This design was run with a modified .lib file in place of the original IHP SG13G2 PDK's. Gate delays, capacitances and power were changed (see the excerpt below), so these are not the results of the original IHP SG13G2. The PDK's .lef, .gds and wire RC files are unchanged.

## src/rtl/array_proc_sched.sv

```systemverilog
`default_nettype none
// ============================================================================
// Module      : array_proc_sched
// Description : Round-robin scheduler that merges two sample requesters into
//               one array write port, accumulates frame sum/count and hands
//               each closed frame to a downstream consumer.
// Revision    : 1.0 - initial release
// ============================================================================
module array_proc_sched #(
  parameter int DW    = 8,
  parameter int DEPTH = 8,
  parameter int AW    = 3
) (
  input  logic             clk,
  input  logic             rst,
  input  logic             a_valid,
  input  logic [DW-1:0]    a_data,
  output logic             a_ready,
  input  logic             b_valid,
  input  logic [DW-1:0]    b_data,
  output logic             b_ready,
  input  logic             flush,
  output logic             wr_en,
  output logic [AW-1:0]    wr_addr,
  output logic [DW-1:0]    wr_data,
  output logic             out_valid,
  output logic [DW+AW-1:0] out_sum,
  output logic [AW:0]      out_count,
  input  logic             out_ready
);

  typedef enum logic [0:0] {
    FILL = 1'b0,
    DONE = 1'b1
  } state_t;

  localparam logic [AW:0] c_DEPTH = (AW+1)'(DEPTH);

  state_t           r_state;
  logic             r_last_b;
  logic [AW:0]      r_count;
  logic [DW+AW-1:0] r_sum;

  logic             w_grant_a;
  logic             w_grant_b;
  logic             w_xfer;
  logic             w_close;
  logic [DW-1:0]    w_data;
  logic [AW:0]      w_count_inc;

  // On a tie the requester that did not win the last transfer is served.
  assign w_grant_a   = (r_state == FILL) && a_valid && (!b_valid || r_last_b);
  assign w_grant_b   = (r_state == FILL) && b_valid && (!a_valid || !r_last_b);
  assign w_xfer      = w_grant_a || w_grant_b;
  assign w_data      = w_grant_a ? a_data : b_data;
  assign w_count_inc = r_count + 1'b1;
  assign w_close     = (w_xfer && (w_count_inc == c_DEPTH)) ||
                       (flush && ((r_count != '0) || w_xfer));

  assign a_ready   = w_grant_a;
  assign b_ready   = w_grant_b;
  assign out_sum   = r_sum;
  assign out_count = r_count;

  always_ff @(posedge clk or negedge rst) begin
    if (!rst) begin
      r_state   <= FILL;
      r_last_b  <= 1'b1;
      r_count   <= '0;
      r_sum     <= '0;
      wr_en     <= 1'b0;
      wr_addr   <= '0;
      wr_data   <= '0;
      out_valid <= 1'b0;
    end else begin
      wr_en <= w_xfer;
      if (w_xfer) begin
        wr_addr  <= r_count[AW-1:0];
        wr_data  <= w_data;
        r_count  <= w_count_inc;
        r_sum    <= r_sum + {{AW{1'b0}}, w_data};
        r_last_b <= w_grant_b;
      end
      case (r_state)
        FILL: begin
          if (w_close) begin
            r_state   <= DONE;
            out_valid <= 1'b1;
          end
        end
        DONE: begin
          // No transfer can occur in DONE, so clearing here never races an update.
          if (out_valid && out_ready) begin
            r_state   <= FILL;
            out_valid <= 1'b0;
            r_count   <= '0;
            r_sum     <= '0;
          end
        end
        default: r_state <= FILL;
      endcase
    end
  end

endmodule
`default_nettype wire

```

## config.mk

```make
export PLATFORM = ihp-sg13g2
export DESIGN_NAME = array_proc_sched
export DESIGN_NICKNAME = d
export VERILOG_FILES = /design/src/rtl/array_proc_sched.sv
export SDC_FILE = /design/constraint.sdc
export NUM_CORES = 1
export LEC_CHECK = 0
export BUFFER_PORTS_ARGS = -buffer_cell sg13g2_buf_2
export CORE_ASPECT_RATIO = 1.1
export CORE_MARGIN = 20
export CORE_UTILIZATION = 57
export DETAILED_ROUTE_END_ITERATION = 6
export HOLD_SLACK_MARGIN = 0.03
export LIB_FILES = /design/modified/sg13g2_stdcell_typ_1p20V_25C.lib
export PLACE_DENSITY = 0.87
export SLEW_MARGIN = 20
export SYNTH_ARGS = -nofsm -noshare
export SYNTH_HDL_FRONTEND = slang
export SYNTH_SLANG_ARGS = --single-unit
```

## constraint.sdc

```tcl
create_clock -name clk -period 3.9 [get_ports clk]
set_clock_uncertainty 0.15 [all_clocks]
set_input_delay 0.78 -clock clk [delete_from_list [all_inputs] [get_ports clk]]
set_output_delay 0.78 -clock clk [all_outputs]
set_load 0.01 [all_outputs]
```

## ihp-sg13g2_excerpts/config.mk

```make
# From ihp-sg13g2/config.mk (excerpt)
# A value set with ?= is a default, which the design's own settings replace.
export DONT_USE_CELLS += \
sg13g2_lgcp_1 \
sg13g2_sighold \
sg13g2_slgcp_1 \
sg13g2_dfrbp_2
export IO_PLACER_V ?= Metal2
export IO_PLACER_H ?= Metal3
export CORE_MARGIN ?= 17.5
export PLACE_DENSITY ?= 0.65
export MIN_ROUTING_LAYER    ?= Metal2
export MAX_ROUTING_LAYER    ?= Metal5
```

## ihp-sg13g2_excerpts/tech.lef

```lef
# From ihp-sg13g2/lef/sg13g2_tech.lef (excerpt)
LAYER Metal1
  TYPE ROUTING ;
  DIRECTION HORIZONTAL ;
  PITCH 0.42 ;
  WIDTH 0.16 ;
END Metal1
LAYER Metal2
  TYPE ROUTING ;
  DIRECTION VERTICAL ;
  PITCH 0.48 ;
  WIDTH 0.20 ;
END Metal2
LAYER Metal3
  TYPE ROUTING ;
  DIRECTION HORIZONTAL ;
  PITCH 0.42 ;
  WIDTH 0.20 ;
END Metal3
LAYER Metal4
  TYPE ROUTING ;
  DIRECTION VERTICAL ;
  PITCH 0.48 ;
  WIDTH 0.20 ;
END Metal4
LAYER Metal5
  TYPE ROUTING ;
  DIRECTION HORIZONTAL ;
  PITCH 0.42 ;
  WIDTH 0.20 ;
END Metal5
# From ihp-sg13g2/lef/sg13g2_stdcell.lef (excerpt)
SITE CoreSite
  CLASS CORE ;
  SIZE 0.48 BY 3.78 ;
END CoreSite
```

## ihp-sg13g2_excerpts/setRC.tcl

```tcl
# From ihp-sg13g2/setRC.tcl (excerpt)
# Resistance in kohm and capacitance in pF, per um of wire. Final timing uses extracted values instead.
set_layer_rc -layer Metal2 -resistance 2.53519E-03 -capacitance 1.69121E-04
set_layer_rc -layer Metal3 -resistance 1.54329E-03 -capacitance 1.82832E-04
set_layer_rc -layer Metal4 -resistance 6.31424E-04 -capacitance 1.66454E-04
set_layer_rc -layer Metal5 -resistance 6.84051E-04 -capacitance 8.57431E-05
set_wire_rc -signal -resistance 2.07259E-03 -capacitance 1.73072E-04
set_wire_rc -clock -resistance 2.48603E-03 -capacitance 1.44812E-04
```

## ihp-sg13g2_excerpts/modified/cells.lib

```liberty
/* modified .lib: these are not the original PDK's values */
/* Excerpt of the modified library that the flow read. It holds, for a selection of cell families,
   the type with the most total area after synthesis (run 1). Some cells of the worst setup path
   after layout (run 1) are included. Delay tables are given for some arcs of that path, cut to the
   rows and columns near its slews and loads. Further tables are examples, with their first few
   index points only. Other cells, attributes and tables are omitted. */
/* /design/modified/sg13g2_stdcell_typ_1p20V_25C.lib (modified) */
library (sg13g2_stdcell_typ_1p20V_25C) {
  delay_model : table_lookup;
  capacitive_load_unit (1,pf);
  leakage_power_unit : "1pW";
  time_unit : "1ns";
  voltage_unit : "1V";
  input_threshold_pct_fall : 50;
  input_threshold_pct_rise : 50;
  nom_voltage : 1.2;
  output_threshold_pct_fall : 50;
  output_threshold_pct_rise : 50;
  slew_lower_threshold_pct_fall : 20;
  slew_lower_threshold_pct_rise : 20;
  slew_upper_threshold_pct_fall : 80;
  slew_upper_threshold_pct_rise : 80;
  power_lut_template (POWER_7x7ds1) {
    variable_1 : input_transition_time;
    variable_2 : total_output_net_capacitance;
  }
  lu_table_template (TIMING_DELAY_7x7ds1) {
    variable_1 : input_net_transition;
    variable_2 : total_output_net_capacitance;
  }
  power_lut_template (passive_POWER_7x1ds1) {
    variable_1 : input_transition_time;
  }
  cell (sg13g2_a21oi_1) {
    area : 9.072;
    cell_leakage_power : 98.4502;
    pin (Y) {
      direction : "output";
      function : "!((A1*A2)+B1)";
      max_capacitance : 0.3;
      timing () {
        related_pin : "A1";
        timing_sense : negative_unate;
        timing_type : combinational;
        cell_rise (TIMING_DELAY_7x7ds1) {
          index_1 ("0.0186, 0.0966, 0.174");
          index_2 ("0.001, 0.0234");
          values ( \
            "0.0337753, 0.128666", \
            "0.0523064, 0.152037", \
            "0.0624504, 0.171685" \
          );
        }
      }
    }
    pin (A1) {
      direction : "input";
      capacitance : 0.00247141;
    }
    pin (A2) {
      direction : "input";
      capacitance : 0.00250058;
    }
    pin (B1) {
      direction : "input";
      capacitance : 0.0023602;
    }
  }
  cell (sg13g2_and3_1) {
    area : 12.7008;
    cell_leakage_power : 148.129;
    pin (X) {
      direction : "output";
      function : "(A*B*C)";
      max_capacitance : 0.3;
      timing () {
        related_pin : "A";
        timing_sense : positive_unate;
        timing_type : combinational;
        cell_rise (TIMING_DELAY_7x7ds1) {
          index_1 ("0.0186, 0.0966");
          index_2 ("0.001, 0.0234, 0.039");
          values ( \
            "0.0494452, 0.0910294, 0.115209", \
            "0.066935, 0.1088, 0.133138" \
          );
        }
      }
    }
    pin (A) {
      direction : "input";
      capacitance : 0.00233286;
    }
    pin (B) {
      direction : "input";
      capacitance : 0.00231326;
    }
    pin (C) {
      direction : "input";
      capacitance : 0.00232068;
    }
  }
  cell (sg13g2_buf_1) {
    area : 7.2576;
    cell_leakage_power : 166.579;
    pin (X) {
      direction : "output";
      function : "A";
      max_capacitance : 0.3;
      timing () {
        related_pin : "A";
        timing_sense : positive_unate;
        timing_type : combinational;
        cell_fall (TIMING_DELAY_7x7ds1) {
          index_1 ("0.0186, 0.0966");
          index_2 ("0.039, 0.0648, 0.108");
          values ( \
            "0.077098, 0.108091, 0.159919", \
            "0.0956259, 0.126644, 0.178478" \
          );
        }
      }
    }
    pin (A) {
      direction : "input";
      capacitance : 0.00215022;
    }
  }
  cell (sg13g2_dfrbpq_1) {
    area : 48.9888;
    cell_leakage_power : 944.455;
    pin (Q) {
      direction : "output";
      function : "IQ";
      max_capacitance : 0.3;
      timing () {
        related_pin : "CLK";
        timing_sense : non_unate;
        timing_type : rising_edge;
        cell_rise (TIMING_DELAY_7x7ds1) {
          index_1 ("0.0186, 0.0966");
          index_2 ("0.001, 0.0234");
          values ( \
            "0.143807, 0.203832", \
            "0.178372, 0.238926" \
          );
        }
      }
    }
    pin (CLK) {
      direction : "input";
      capacitance : 0.00243732;
      internal_power () {
        rise_power (passive_POWER_7x1ds1) {
          index_1 ("0.0186, 0.0966");
          values ( \
            "0.0162388, 0.0156709" \
          );
        }
      }
    }
    pin (D) {
      direction : "input";
      capacitance : 0.00124927;
    }
    pin (RESET_B) {
      direction : "input";
      capacitance : 0.00447626;
    }
    ff (IQ,IQN) {
      clear : "RESET_B'";
      clocked_on : "CLK";
      next_state : "D";
    }
  }
  cell (sg13g2_inv_1) {
    area : 5.4432;
    cell_leakage_power : 76.8639;
    pin (Y) {
      direction : "output";
      function : "!(A)";
      max_capacitance : 0.3;
      timing () {
        related_pin : "A";
        timing_sense : negative_unate;
        timing_type : combinational;
        cell_rise (TIMING_DELAY_7x7ds1) {
          index_1 ("0.0186, 0.0966, 0.174");
          index_2 ("0.001, 0.0234");
          values ( \
            "0.0119275, 0.0492402", \
            "0.0231034, 0.0738798", \
            "0.0286864, 0.0933974" \
          );
        }
      }
    }
    pin (A) {
      direction : "input";
      capacitance : 0.00215059;
    }
  }
  cell (sg13g2_mux2_1) {
    area : 18.144;
    cell_leakage_power : 367.045;
    pin (X) {
      direction : "output";
      function : "(!S*A0)+(S*A1)";
      max_capacitance : 0.3;
      timing () {
        related_pin : "A0";
        timing_sense : positive_unate;
        timing_type : combinational;
        cell_rise (TIMING_DELAY_7x7ds1) {
          index_1 ("0.0186, 0.0966, 0.174");
          index_2 ("0.001, 0.0234");
          values ( \
            "0.0583219, 0.110455", \
            "0.0845385, 0.136917", \
            "0.102379, 0.155416" \
          );
        }
      }
      internal_power () {
        related_pin : "S";
        rise_power (POWER_7x7ds1) {
          index_1 ("0.0186, 0.0966, 0.174");
          index_2 ("0.001, 0.0234, 0.039");
          values ( \
            "0.0122536, 0.0127674, 0.0128046", \
            "0.0121303, 0.0126181, 0.0126969", \
            "0.0120882, 0.0124804, 0.0125635" \
          );
        }
      }
    }
    pin (A0) {
      direction : "input";
      capacitance : 0.00283616;
    }
    pin (A1) {
      direction : "input";
      capacitance : 0.0029423;
    }
    pin (S) {
      direction : "input";
      capacitance : 0.00515132;
    }
  }
  cell (sg13g2_nand2_1) {
    area : 7.2576;
    cell_leakage_power : 69.8712;
    pin (Y) {
      direction : "output";
      function : "!(A*B)";
      max_capacitance : 0.3;
    }
    pin (A) {
      direction : "input";
      capacitance : 0.0026262;
    }
    pin (B) {
      direction : "input";
      capacitance : 0.00271009;
    }
  }
  cell (sg13g2_nand2_2) {
    area : 10.8864;
    pin (Y) {
      direction : "output";
      function : "!(A*B)";
      max_capacitance : 0.6;
      timing () {
        related_pin : "A";
        timing_sense : negative_unate;
        timing_type : combinational;
        cell_fall (TIMING_DELAY_7x7ds1) {
          index_1 ("0.0186, 0.0966");
          index_2 ("0.001, 0.0468, 0.078");
          values ( \
            "0.0177658, 0.0822317, 0.12479", \
            "0.0311451, 0.108726, 0.151802" \
          );
        }
      }
    }
    pin (A) {
      direction : "input";
      capacitance : 0.00508837;
    }
    pin (B) {
      direction : "input";
      capacitance : 0.00519895;
    }
  }
  cell (sg13g2_nor2_1) {
    area : 7.2576;
    cell_leakage_power : 87.0697;
    pin (Y) {
      direction : "output";
      function : "!(A+B)";
      max_capacitance : 0.3;
    }
    pin (A) {
      direction : "input";
      capacitance : 0.0022197;
    }
    pin (B) {
      direction : "input";
      capacitance : 0.00213091;
    }
  }
  cell (sg13g2_nor2b_2) {
    area : 12.7008;
    pin (Y) {
      direction : "output";
      function : "!(A+!B_N)";
      max_capacitance : 0.6;
      timing () {
        related_pin : "B_N";
        timing_sense : positive_unate;
        timing_type : combinational;
        cell_rise (TIMING_DELAY_7x7ds1) {
          index_1 ("0.0186, 0.0966, 0.174");
          index_2 ("0.001, 0.0468");
          values ( \
            "0.0487055, 0.132669", \
            "0.0722821, 0.156319", \
            "0.0879346, 0.172463" \
          );
        }
      }
    }
    pin (A) {
      direction : "input";
      capacitance : 0.0041403;
    }
    pin (B_N) {
      direction : "input";
      capacitance : 0.00195674;
    }
  }
  cell (sg13g2_o21ai_1) {
    area : 9.072;
    cell_leakage_power : 169.698;
    pin (Y) {
      direction : "output";
      function : "!((A1+A2)*B1)";
      max_capacitance : 0.3;
      timing () {
        related_pin : "A1";
        timing_sense : negative_unate;
        timing_type : combinational;
        cell_rise (TIMING_DELAY_7x7ds1) {
          index_1 ("0.0186, 0.0966");
          index_2 ("0.001, 0.0234, 0.039");
          values ( \
            "0.0614942, 0.205737, 0.304505", \
            "0.0877204, 0.235549, 0.334578" \
          );
        }
      }
      internal_power () {
        related_pin : "B1";
        rise_power (POWER_7x7ds1) {
          index_1 ("0.0186, 0.0966");
          index_2 ("0.001, 0.0234, 0.039");
          values ( \
            "0.00201958, 0.00263202, 0.00262293", \
            "0.00183669, 0.00235055, 0.00239703" \
          );
        }
      }
    }
    pin (A1) {
      direction : "input";
      capacitance : 0.00289953;
    }
    pin (A2) {
      direction : "input";
      capacitance : 0.00287292;
    }
    pin (B1) {
      direction : "input";
      capacitance : 0.00276028;
    }
  }
  cell (sg13g2_or3_1) {
    area : 12.7008;
    cell_leakage_power : 126.8;
    pin (X) {
      direction : "output";
      function : "(A+B+C)";
      max_capacitance : 0.3;
      timing () {
        related_pin : "A";
        timing_sense : positive_unate;
        timing_type : combinational;
        cell_rise (TIMING_DELAY_7x7ds1) {
          index_1 ("0.0186, 0.0966");
          index_2 ("0.001, 0.0234, 0.039");
          values ( \
            "0.035506, 0.0727084, 0.0967489", \
            "0.0579931, 0.0954124, 0.119431" \
          );
        }
      }
    }
    pin (A) {
      direction : "input";
      capacitance : 0.00189379;
    }
    pin (B) {
      direction : "input";
      capacitance : 0.00184517;
    }
    pin (C) {
      direction : "input";
      capacitance : 0.00175425;
    }
  }
  cell (sg13g2_xnor2_1) {
    area : 14.5152;
    cell_leakage_power : 272.674;
    pin (Y) {
      direction : "output";
      function : "!(A^B)";
      max_capacitance : 0.3;
      timing () {
        related_pin : "A";
        timing_sense : non_unate;
        timing_type : combinational;
        cell_rise (TIMING_DELAY_7x7ds1) {
          index_1 ("0.0186, 0.0966, 0.174");
          index_2 ("0.001, 0.0234, 0.039");
          values ( \
            "0.0484125, 0.165909, 0.245949", \
            "0.0729246, 0.194539, 0.274902", \
            "0.088152, 0.219267, 0.300324" \
          );
        }
      }
    }
    pin (A) {
      direction : "input";
      capacitance : 0.00494718;
    }
    pin (B) {
      direction : "input";
      capacitance : 0.00447771;
    }
  }
}
```

# results with the modified .lib
# --- The excerpt's cells in the synthesized netlist (run 1) ---
synth_cells_by_type:
  columns: ["cell_type", "n", "total_area_um2"]
  rows:
  - ["dfrbpq_1", 30, 1469.7]
  - ["mux2_1", 17, 308.4]
  - ["o21ai_1", 18, 163.3]
  - ["nor2_1", 22, 159.7]
  - ["xnor2_1", 9, 130.6]
  - ["nand2_1", 13, 94.3]
  - ["and3_1", 7, 88.9]
  - ["a21oi_1", 9, 81.6]
  - ["inv_1", 14, 76.2]
  - ["or3_1", 3, 38.1]
  - ["buf_1", 5, 36.3]
  - ["nor2b_2", 1, 12.7]
  - ["nand2_2", 1, 10.9]
  - ["types not in the excerpt (15)", 34, 399.2]
  - ["all cells", 183, 3070.0]

# --- Cell delays on the worst setup path of the routed design (run 1) ---
# Extracted parasitics: loads include the wires, and delays are computed at the effective capacitance, not at the whole load.
layout_launch:
  path_kind: "input to output"
  input_arrival_ns: 0.7800
layout_path_arcs:
  columns: ["cell_type", "arc", "edge_in_out", "wire_delay_in_ns", "input_transition_ns", "fanout", "load_cap_pF", "cell_delay_ns"]
  rows:
  - ["buf_2", "A to X", "rise to rise", 0.0000, 0.0001, 3, 0.0113, 0.0340]
  - ["nor2b_2", "B_N to Y", "rise to rise", 0.0001, 0.0178, 5, 0.0202, 0.0836]
  - ["nand2_2", "A to Y", "rise to fall", 0.0001, 0.0636, 5, 0.0224, 0.0590]
  - ["buf_1", "A to X", "fall to fall", 0.0001, 0.0524, 7, 0.0416, 0.0878]
  - ["inv_1", "A to Y", "fall to rise", 0.0007, 0.0722, 1, 0.0048, 0.0275]
  - ["buf_2", "A to X", "rise to rise", 0.0001, 0.0215, 1, 0.0127, 0.0407]
layout_capture:
  arrival_ns: 1.1137
  required_time_ns: 2.9700
  setup_slack_ns: 1.8563

# results with the modified .lib
==> metrics.txt, run 1 <==
status complete, no violations; Hold Path Sink wr_data[3]$_DFFE_PN0P_; DP Area between 3000 and 4000 um2; #FFs+latches synth 30; Metal4 Use GR 0; CTS Buf Count 9; max frequency between 400 and 500 MHz; Die Ht 117 um; Layout Nets about 270; multi-input combinational cell area about 1500 um2; Avg WL per Cell roughly 24 um; IO Count 52; max-fanout violation count 0; HP Start wr_data[3]$_DFFE_PN0P_; Iteration-0 DRC Markers 70; drc violations 0; CP required between 2 and 3 ns; Worst Setup Start Kind input pin; Hold Vio Cnt, Final 0; FF+latch area between 1000 and 1500 um2; cell taking the most area after synthesis dfrbpq_1; yosys warns 1; Mapped Cells between 150 and 200; clock sink count 30; Worst-path clk slew ~0.020 ns; min-delay worst type flop to flop; proportion of layout cells with a drive suffix above 1 0.260; CP Capture Type output pin; grt ovf 0; worst-skew pair later-pin latency around 0.10 ns; Design Area, Final approximately 3700 um2; number of post-CTS setup repair buffers 0; RePlAce Congestion 0.545; Worst-Margin Slew between 0.15 and 0.2 ns; pwr/cell area between 400 and 500 nW/um2; Metal2 usage 0.178; Seq/Total Area, Yosys 0.479; R2R Setup Slk ~2.5 ns; Initial Utilization 0.614; hold path depth 2; post_cts resized 0; wirelength, routed 6100 um; Placeable Area 5000 um2; Post-CTS Hold Buffers 0; gr busiest metal Metal2; initial antenna violation count 0; clk buf depth 2; r2r startpoint r_last_b$_DFFE_PN1P_; CP arrival roughly 1.1 ns; CP Class input pin to output pin; vias in the first global route 1,454; Synth Cell Area ~3000 um2; Tot Pwr 1.53 mW; Syn Nets between 200 and 250; Max H-tree Level 3; syn avg cell area 16.8 um2; max cap viols 0; unique cell type count in the Yosys netlist 28; global routing Metal3 resource utilization 0.101; FILL cells between 200 and 250; vias after detailed routing approximately 1,400; Final Non-Filler Cells 250; area share of the largest cell type after synthesis 0.479; chip width between 100 and 150 um; die area 12,900 um2; largest net degree at the start of global routing 9; TritonCTS clock tree done; port bufs 51; # setup viols final 0; first-pass GRT wire length 9510 um; First-pass DRT Iterations 4; Reg2Reg Depth 10; period utilisation layout 0.524; Final min period between 2 and 2.5 ns; Slew Viols, Final 0; Tap Cells 0; Max VDD drop 0.00311 V; Crit Reg-Reg Endpoint out_sum[6]$_DFF_PN0_; P_leak roughly 120 nW; final core occ 0.742; Area contributors post-synth dfrbpq_1, mux2_1, o21ai_1; Synth-to-Final Area Change 20.9%; Detail Route Antenna Nets 0; Slew Limit Headroom 0.929; TNS Setup 0 ns; Placed Cells 239; # rows 19; dpl hpwl a little under 5000 um; All-Layer GR Usage 0.0672; CTS root buf buf_4; vias per inst 5.71; ANT cells 0; RSZ-0062 raised after global routing false; maximum fanout along the worst path 7
## worst max-delay path by stage
stage	start	to	slack, ns	cells past startpoint
floorplan	a_valid	a_ready	2.01	4
global placement	a_valid	a_ready	1.88	6
detailed placement	a_valid	a_ready	1.86	6
CTS	a_valid	a_ready	1.86	6
global route	a_valid	a_ready	1.83	6
finish	a_valid	a_ready	1.86	6
## synth_stat cells
cell type and number:
mux2_1 17, nor4_1 1, nand2_1 13, a221oi_1 1, xnor2_1 9, nor2b_1 1, xor2_1 8, buf_4 1
and2_1 1, and4_1 1, nand3_1 3, buf_1 5, inv_1 14, or3_1 3, a21oi_2 1, a21o_1 2
o21ai_1 18, dfrbpq_1 30, nand4_1 3, nand2_2 1, and3_1 7, nor3_1 4, nand2b_1 2, nor2_1 22
or2_1 3, nor2b_2 1, or4_1 2, a21oi_1 9
## report_power, final
| group | switching [mW] | internal, mW | total [mW] |
|---|---|---|---|
| logic | 0.194 | 0.234 | 0.428 |
| clock network | 0.0645 | 0.0876 | 0.152 |
| registers | 0.0669 | 0.887 | 0.954 |
## registers in the layout, summed over array words and instances, names as in the netlist
signal     flops
out_sum       11
wr_data        8
out_count      4
wr_addr        3
out_valid      1
r_last_b       1
r_state        1
wr_en          1
## final cells by class
class / count / share of cell area
clock buffer: 11 / 0.0401
inverter: 14 / 0.0205
multi-input combinational: 133 / 0.397
sequential: 30 / 0.396
timing repair buffer: 62 / 0.146
## stage by stage
stage                     setup WS, ns  hold slack [ns]
final                             1.86           0.0927
after floorplan                   2.01           0.0867
after CTS                         1.86           0.0950
after global routing              1.83            0.114
after global placement            1.88           0.0844
after detailed placement          1.86           0.0892
## critical path: stages
cell     delay [ns]
buf_2          0.03
nor2b_2        0.08
nand2_2        0.06
buf_1          0.09
inv_1          0.03
buf_2          0.04
## placed cells by master (no fill, tap or decap)
master,instances
nand4_1,3
or4_1,2
buf_2,53
xnor2_1,9
inv_1,14
a21oi_1,9
buf_4,9
mux2_1,17
nor2b_1,1
or2_1,3
nand3_1,3
a21o_1,2
nor2_1,22
a21oi_2,1
nand2b_1,2
or3_1,3
and4_1,1
and3_1,7
nand2_1,13
a221oi_1,1
nor3_1,4
o21ai_1,18
nand2_2,1
dfrbpq_1,30
nor4_1,1
xor2_1,8
nor2b_2,1
and2_1,1
buf_1,11
## per-layer routing
metal	up-vias	wire length (um)
Metal1	777	-
Metal2	627	3460
Metal3	24	2560
Metal4	0	88
Metal5	-	0
## kinds of logic (layout without fill, tap and decap cells)
family / count (synthesis) / after routing / synth area share
buffers and inverters: 20 / 87 / 0.0414
and+or+nand+nor: 68 / 68 / 0.202
AOI/OAI and AO/OA: 31 / 31 / 0.0975
xor gates and xnor gates: 17 / 17 / 0.0804
DFF: 30 / 30 / 0.479
muxes: 17 / 17 / 0.100
(Power assumes the default switching activity.)
==> run 2: changes to the inputs <==
CORE_UTILIZATION = 48   (was 57)
PLACE_DENSITY = 0.78   (was 0.87)
clock period = 1.8 ns   (was 3.9 ns; I/O delays follow)
# results with the modified .lib
==> run 2 against run 1 <==
Worst hold slack improved by 0.0045 ns; highest routed layer unchanged; critical path depth grew 4; critical path type is now input pin to flop; non-clock buffer count stayed put; cell count did not move; largest cell class unchanged; sequential share of layout area unchanged.
==> metrics.txt, run 2 (synthesis results as in run 1) <==
status complete, no violations; Final min period 1.42 ns; Initial Utilization 0.510 (-0.104); dpl hpwl 4820 um (-2.6%); IO Count 52 (unchanged); First-pass DRT Iterations 4 (unchanged); Max H-tree Level 3 (unchanged); Synth-to-Final Area Change 20.9% (unchanged); routed length on Metal4 85 um (-3.4%); Max VDD drop 0.0109 V (+250%); chip width 116 um (+5.7%); max reg flops 11 (unchanged); most common cell after layout, fill and taps aside buf_2; RSZ-0062 raised after global routing false; vias per inst 5.71 (unchanged); Worst Setup Start Kind input pin; CP required 1.65 ns (-1.32 ns); max-fanout violation count 0 (unchanged); # rows 21 (+2); ANT cells 0 (unchanged); port bufs 51 (unchanged); gr busiest metal Metal2; first-pass GRT wire length 9270 um (-2.5%); Metal2 usage 0.150 (-0.0282); Switch Pwr 0.689 mW (+110%); most frequent cells in the layout buf_2, dfrbpq_1, nor2_1, o21ai_1, mux2_1; max cap viols 0 (unchanged); R2R Setup Slk 0.46 ns (-2.04 ns); worst-skew pair later-pin latency 0.11 ns (about the same); vias after detailed routing 1,428 (unchanged); Post-CTS Hold Buffers 0 (unchanged); Slew Viols, Final 0 (unchanged); vias in the first global route 1,447 (-0.48%); # setup viols final 0 (unchanged); Detail Route Antenna Nets 0 (unchanged); combinational power share 0.275 (-0.004); Iteration-0 DRC Markers 62 (-11%); Tap Cells 0 (unchanged); proportion of layout cells with a drive suffix above 1 0.260 (unchanged); grt ovf 0 (unchanged); maximum fanout along the worst path 6 (-1); Slew Limit Headroom 0.934 (+0.00477); min-delay worst type flop to flop; TritonCTS clock tree done; largest net degree at the start of global routing 9 (unchanged); clk buf depth 2 (unchanged); RePlAce Congestion 0.546 (+0.24%); CP Capture Type flop; CP Class input pin to flop; TNS Setup 0 ns (unchanged); Layout Nets 272 (unchanged); CP arrival 1.27 ns (+0.16 ns); Worst-path clk slew 0.02 ns (about the same); Avg WL per Cell 24.0 um (-1.7%); Clk pwr share 0.101 (+0.002); Worst-Margin Slew 0.166 ns (-0.0119 ns); internal power 2.62 mW (+120%); initial antenna violation count 0 (unchanged); clock sink count 30 (unchanged); Hold Vio Cnt, Final 0 (unchanged); Metal4 Use GR 0 (unchanged); post_cts resized 0 (unchanged); CTS root buf buf_4; P_leak 177 nW (+47%); worst hold margin 0.0972 ns (+0.00446 ns); Flop pwr share 0.623 (about the same); Metal3 wire len 2680 um (+4.7%); max frequency 704 MHz; period utilisation layout 0.789; Sw Share 0.208 (-0.00377); All-Layer GR Usage 0.0593 (-0.00791); pwr/cell area 891 nW/um2 (+120%); number of post-CTS setup repair buffers 0 (unchanged); CTS Buf Count 9 (unchanged); drc violations 0 (unchanged); wirelength, routed 6000 um (-1.7%); die area 14,400 um2 (+12%); Die Ht 124 um (+5.9%); Metal2 wire length 3230 um (-6.4%); Placeable Area 6020 um2 (+20%); global routing Metal3 resource utilization 0.0942 (-0.00657)
==> run 2: cell counts in the layout (fill, tap and decap cells not counted) <==
No cell type changed its count.
==> run 2: through the flow <==
stage                util  worst slack, ns  std cells  total power, mW  cell area (um2)
global placement    0.592            0.300        239             2.97             3560
global route        0.616            0.319        250             3.47             3710
floorplan               -            0.411        183             2.65             3070
detailed placement  0.592            0.276        239             2.99             3560
finish              0.616            0.380        250             3.31             3710
CTS                 0.616            0.388        250             3.33             3710
==> run 2: final cells by class <==
| cell class | instances | area, um2 |
|---|---|---|
| fillers | 326 | 2310 |
| inverters | 14 | 76.2 |
| flip-flops and latches | 30 | 1470 |
| clock buffers | 11 | 149 |
| repair buffers | 62 | 543 |
| multi-input cells | 133 | 1470 |
==> run 2: worst paths after layout <==
| check | end | from | depth (start not counted) |
|---|---|---|---|
| min | wr_data[3]$_DFFE_PN0P_ | wr_data[3]$_DFFE_PN0P_ | 2 |
| max reg2reg | out_sum[7]$_DFF_PN0_ | out_sum[0]$_DFF_PN0_ | 9 |
| min reg2reg | wr_data[3]$_DFFE_PN0P_ | wr_data[3]$_DFFE_PN0P_ | 2 |
| min in group asynchronous | wr_addr[2]$_DFFE_PN0P_ | rst | 1 |
| max | out_sum[7]$_DFF_PN0_ | a_valid | 10 |
| max in group asynchronous | wr_data[2]$_DFFE_PN0P_ | rst | 3 |
==> run 2: routing by layer <==
metal / share of wire / vias up
Metal5: 0 / -
Metal4: 0.014 / 0
Metal3: 0.45 / 17
Metal2: 0.54 / 630
Metal1: - / 781
==> run 2: power by group through the flow <==
| stage | combinational, mW | clock (mW) | sequential [mW] |
|---|---|---|---|
| after global routing | 1.01 | 0.372 | 2.09 |
| after detailed placement | 0.922 | 0 | 2.07 |
| after CTS | 0.925 | 0.344 | 2.07 |
| final | 0.910 | 0.336 | 2.06 |
| after floorplan | 0.560 | 0 | 2.09 |
| after global placement | 0.904 | 0 | 2.06 |
==> run 2: worst max-delay path: stages <==
cell	delay, ns
buf_2	0.03
nor2b_2	0.08
nand2_2	0.07
mux2_1	0.12
a221oi_1	0.17
or4_1	0.08
nand3_1	0.08
a21oi_2	0.06
mux2_1	0.12
mux2_1	0.09
==> run 3: changes to the inputs <==
ABC_AREA = 1   (was default)
clock period = 1.3 ns   (was 1.8 ns; I/O delays follow)
# results with the modified .lib
==> run 3 against run 2 <==
Sequential power grew 40%; critical path depth increased by 7; cell count grew 14%; register-to-register slack worse by 0.29 ns; total power is 49% higher; die area stayed put; flip-flop and latch count stayed put; sequential share of layout area shrank 0.33 points.
==> metrics.txt, run 3 <==
status complete, no violations; Detail Route Antenna Nets 0 (unchanged); CP arrival 0.98 ns (-0.29 ns); RSZ-0062 raised after global routing false; Worst-path clk slew 0.02 ns (about the same); ANT cells 0 (unchanged); Metal2 wire length 3300 um (+2.1%); pwr/cell area 1320 nW/um2 (+48%); wirelength, routed 5880 um (-2.0%); vias in the first global route 1,552 (+7.3%); chip width 116 um (unchanged); Post-synth top cells nor2_1, dfrbpq_1, inv_1; Placeable Area 6020 um2 (unchanged); Post-synth top flop dfrbpq_1; Syn Nets 235 (+15%); Synth Cell Area 3070 um2 (unchanged); yosys warns 1 (unchanged); max-fanout violation count 0 (unchanged); Max H-tree Level 3 (unchanged); CTS root buf buf_4; DP Area 3590 um2 (+0.87%); Mapped Cells 213 (+16%); CP Capture Type flop; vias after detailed routing 1,492 (+4.5%); vias per inst 5.25 (-8.0%); largest net degree at the start of global routing 9 (unchanged); TNS Setup 0 ns (unchanged); Worst Setup Start Kind flop; RePlAce Congestion 0.542 (-0.73%); drc violations 0 (unchanged); period utilisation layout 0.870; dpl hpwl 4840 um (+0.50%); Die Ht 124 um (unchanged); TritonCTS clock tree done; Slew Viols, Final 0 (unchanged); Layout Nets 306 (+13%); Flop pwr share 0.583 (-0.040); max cap viols 0 (unchanged); post_cts resized 0 (unchanged); # rows 21 (unchanged); Iteration-0 DRC Markers 48 (-23%); post-synthesis xor/xnor area fraction 0.0189 (-0.0615); Clk pwr share 0.095 (-0.006); Hold Vio Cnt, Final 0 (unchanged); Post-CTS Hold Buffers 0 (unchanged); Tap Cells 0 (unchanged); count leader, synth nor2_1; maximum fanout along the worst path 8 (+2); max frequency 884 MHz; Metal3 wire len 2520 um (-6.0%); internal power 3.82 mW (+46%); Initial Utilization 0.510 (unchanged); P_leak 173 nW (-2.3%); cell taking the most area after synthesis dfrbpq_1; All-Layer GR Usage 0.0612 (+0.00191); Sw Share 0.226 (+0.0181); max reg flops 11 (unchanged); IO Count 52 (unchanged); routed length on Metal4 61 um (-28%); grt ovf 0 (unchanged); Seq/Total Area, Yosys 0.479 (about the same); main combinational cell family by area after synthesis simple AND/OR/NAND/NOR gates; Simple-Gate Fraction of Synth Area 0.369 (+0.168); port bufs 51 (unchanged); CTS Buf Count 9 (unchanged); CP Class flop to flop; mux cell area share after synthesis 0 (-0.100); Switch Pwr 1.12 mW (+62%); compound-cell area share of the yosys netlist 0.0680 (-0.0296); First-pass DRT Iterations 4 (unchanged); Synth-to-Final Area Change 21.9%; first-pass GRT wire length 9500 um (+2.4%); syn avg cell area 14.4 um2 (-14%); # setup viols final 0 (unchanged); Slew Limit Headroom 0.942 (+0.00782); die area 14,400 um2 (unchanged); most common cell after layout, fill and taps aside buf_2; min-delay worst type flop to flop; area share of the largest cell type after synthesis 0.479 (about the same); Max VDD drop 0.0134 V (+23%); proportion of layout cells with a drive suffix above 1 0.313 (+0.0534); Worst-Margin Slew 0.146 ns (-0.0196 ns); clk buf depth 2 (unchanged); Final min period about 1.1 ns; clock sink count 30 (unchanged); Avg WL per Cell 20.7 um (-14%); CP required 1.15 ns (-0.50 ns); Area contributors post-synth dfrbpq_1, nor2_1, nor3_1; unique cell type count in the Yosys netlist 26 (-7.1%); number of post-CTS setup repair buffers 0 (unchanged); most frequent cells in the layout buf_2, nor2_1, dfrbpq_1, inv_1, nor3_1; #FFs+latches synth 30 (unchanged); worst-skew pair later-pin latency 0.11 ns (about the same); initial antenna violation count 0 (unchanged); Design Area, Final 3740 um2 (+0.83%); combinational power share 0.323 (+0.048)
## run 3: cell count changes after synthesis, sizes merged, moves of 5 or more
cell    delta
xnor2      -6
o21ai     -14
mux2      -17
nor2      +31
xor2       -7
nand2b    +11
and2       +5
and3       -7
inv       +11
nor3      +20
## run 3: worst paths after layout
| path | start | to | slack [ns] | depth (start not counted) |
|---|---|---|---|---|
| worst max-delay path | r_state$_DFF_PN0_ | out_sum[10]$_DFF_PN0_ | 0.17 | 17 |
| worst min-delay path | wr_data[7]$_DFFE_PN0P_ | wr_data[7]$_DFFE_PN0P_ | 0.09 | 2 |
| worst max register to register | r_state$_DFF_PN0_ | out_sum[10]$_DFF_PN0_ | 0.17 | 17 |
| worst min register to register | wr_data[7]$_DFFE_PN0P_ | wr_data[7]$_DFFE_PN0P_ | 0.09 | 2 |
| max in group asynchronous | rst | out_sum[1]$_DFF_PN0_ | 0.61 | 3 |
| min in group asynchronous | rst | out_count[2]$_DFF_PN0_ | 0.16 | 1 |
## run 3: final cells by class
class,count,area [um2]
Fill cell,334,2280
Sequential cell,30,1470
Multi-Input combinational cell,152,1400
Timing Repair Buffer,66,573
Clock buffer,11,149
Inverter,25,149
## run 3: worst max-delay path, cell delays in order, from the launching register on
cell	delay, ns
dfrbpq_1	0.18
nor2_2	0.06
nand2_2	0.07
buf_1	0.08
nand2b_2	0.02
nand2b_1	0.04
inv_1	0.02
nand2_1	0.03
inv_2	0.02
nor3_2	0.02
nor3_2	0.05
nor3_2	0.03
nor3_2	0.04
nor2b_2	0.02
nor3_2	0.08
nand2_2	0.04
nand2_1	0.02
nor2b_2	0.06
## run 3: kinds of logic after synthesis
logic type	after synthesis
and+or+nand+nor	127
buffers and inverters	31
DFF	30
AOI/OAI and AO/OA	21
xor gates and xnor gates	4
## run 3: layer usage
layer | GRT usage | part of all wire | vias up
Metal2 | 0.165 | 0.56 | 637
Metal4 | 0 | 0.010 | 0
Metal3 | 0.0895 | 0.43 | 12
Metal1 | - | - | 843
Metal5 | 0 | 0 | -
## run 3: metrics by stage
stage	instances	total power [mW]	hold WS, ns	setup slack [ns]	utilization
finish	284	4.94	0.0866	0.169	0.621
global route	284	5.23	0.0970	0.0814	0.621
CTS	284	4.98	0.0893	0.171	0.621
detailed placement	273	4.50	0.0831	0.0659	0.597
global placement	273	4.46	0.0818	0.114	0.597
floorplan	213	3.95	0.0948	0.206	-
## run 3: power by group through the flow
stage          Sequential, mW  Clock, mW  Combinational [mW]
2_1_floorplan            2.94          0                1.01
5_1_grt                  2.92      0.529                1.78
6_report                 2.88      0.467                1.59
3_5_place_dp             2.89          0                1.61
3_3_place_gp             2.88          0                1.58
4_1_cts                  2.88      0.481                1.61
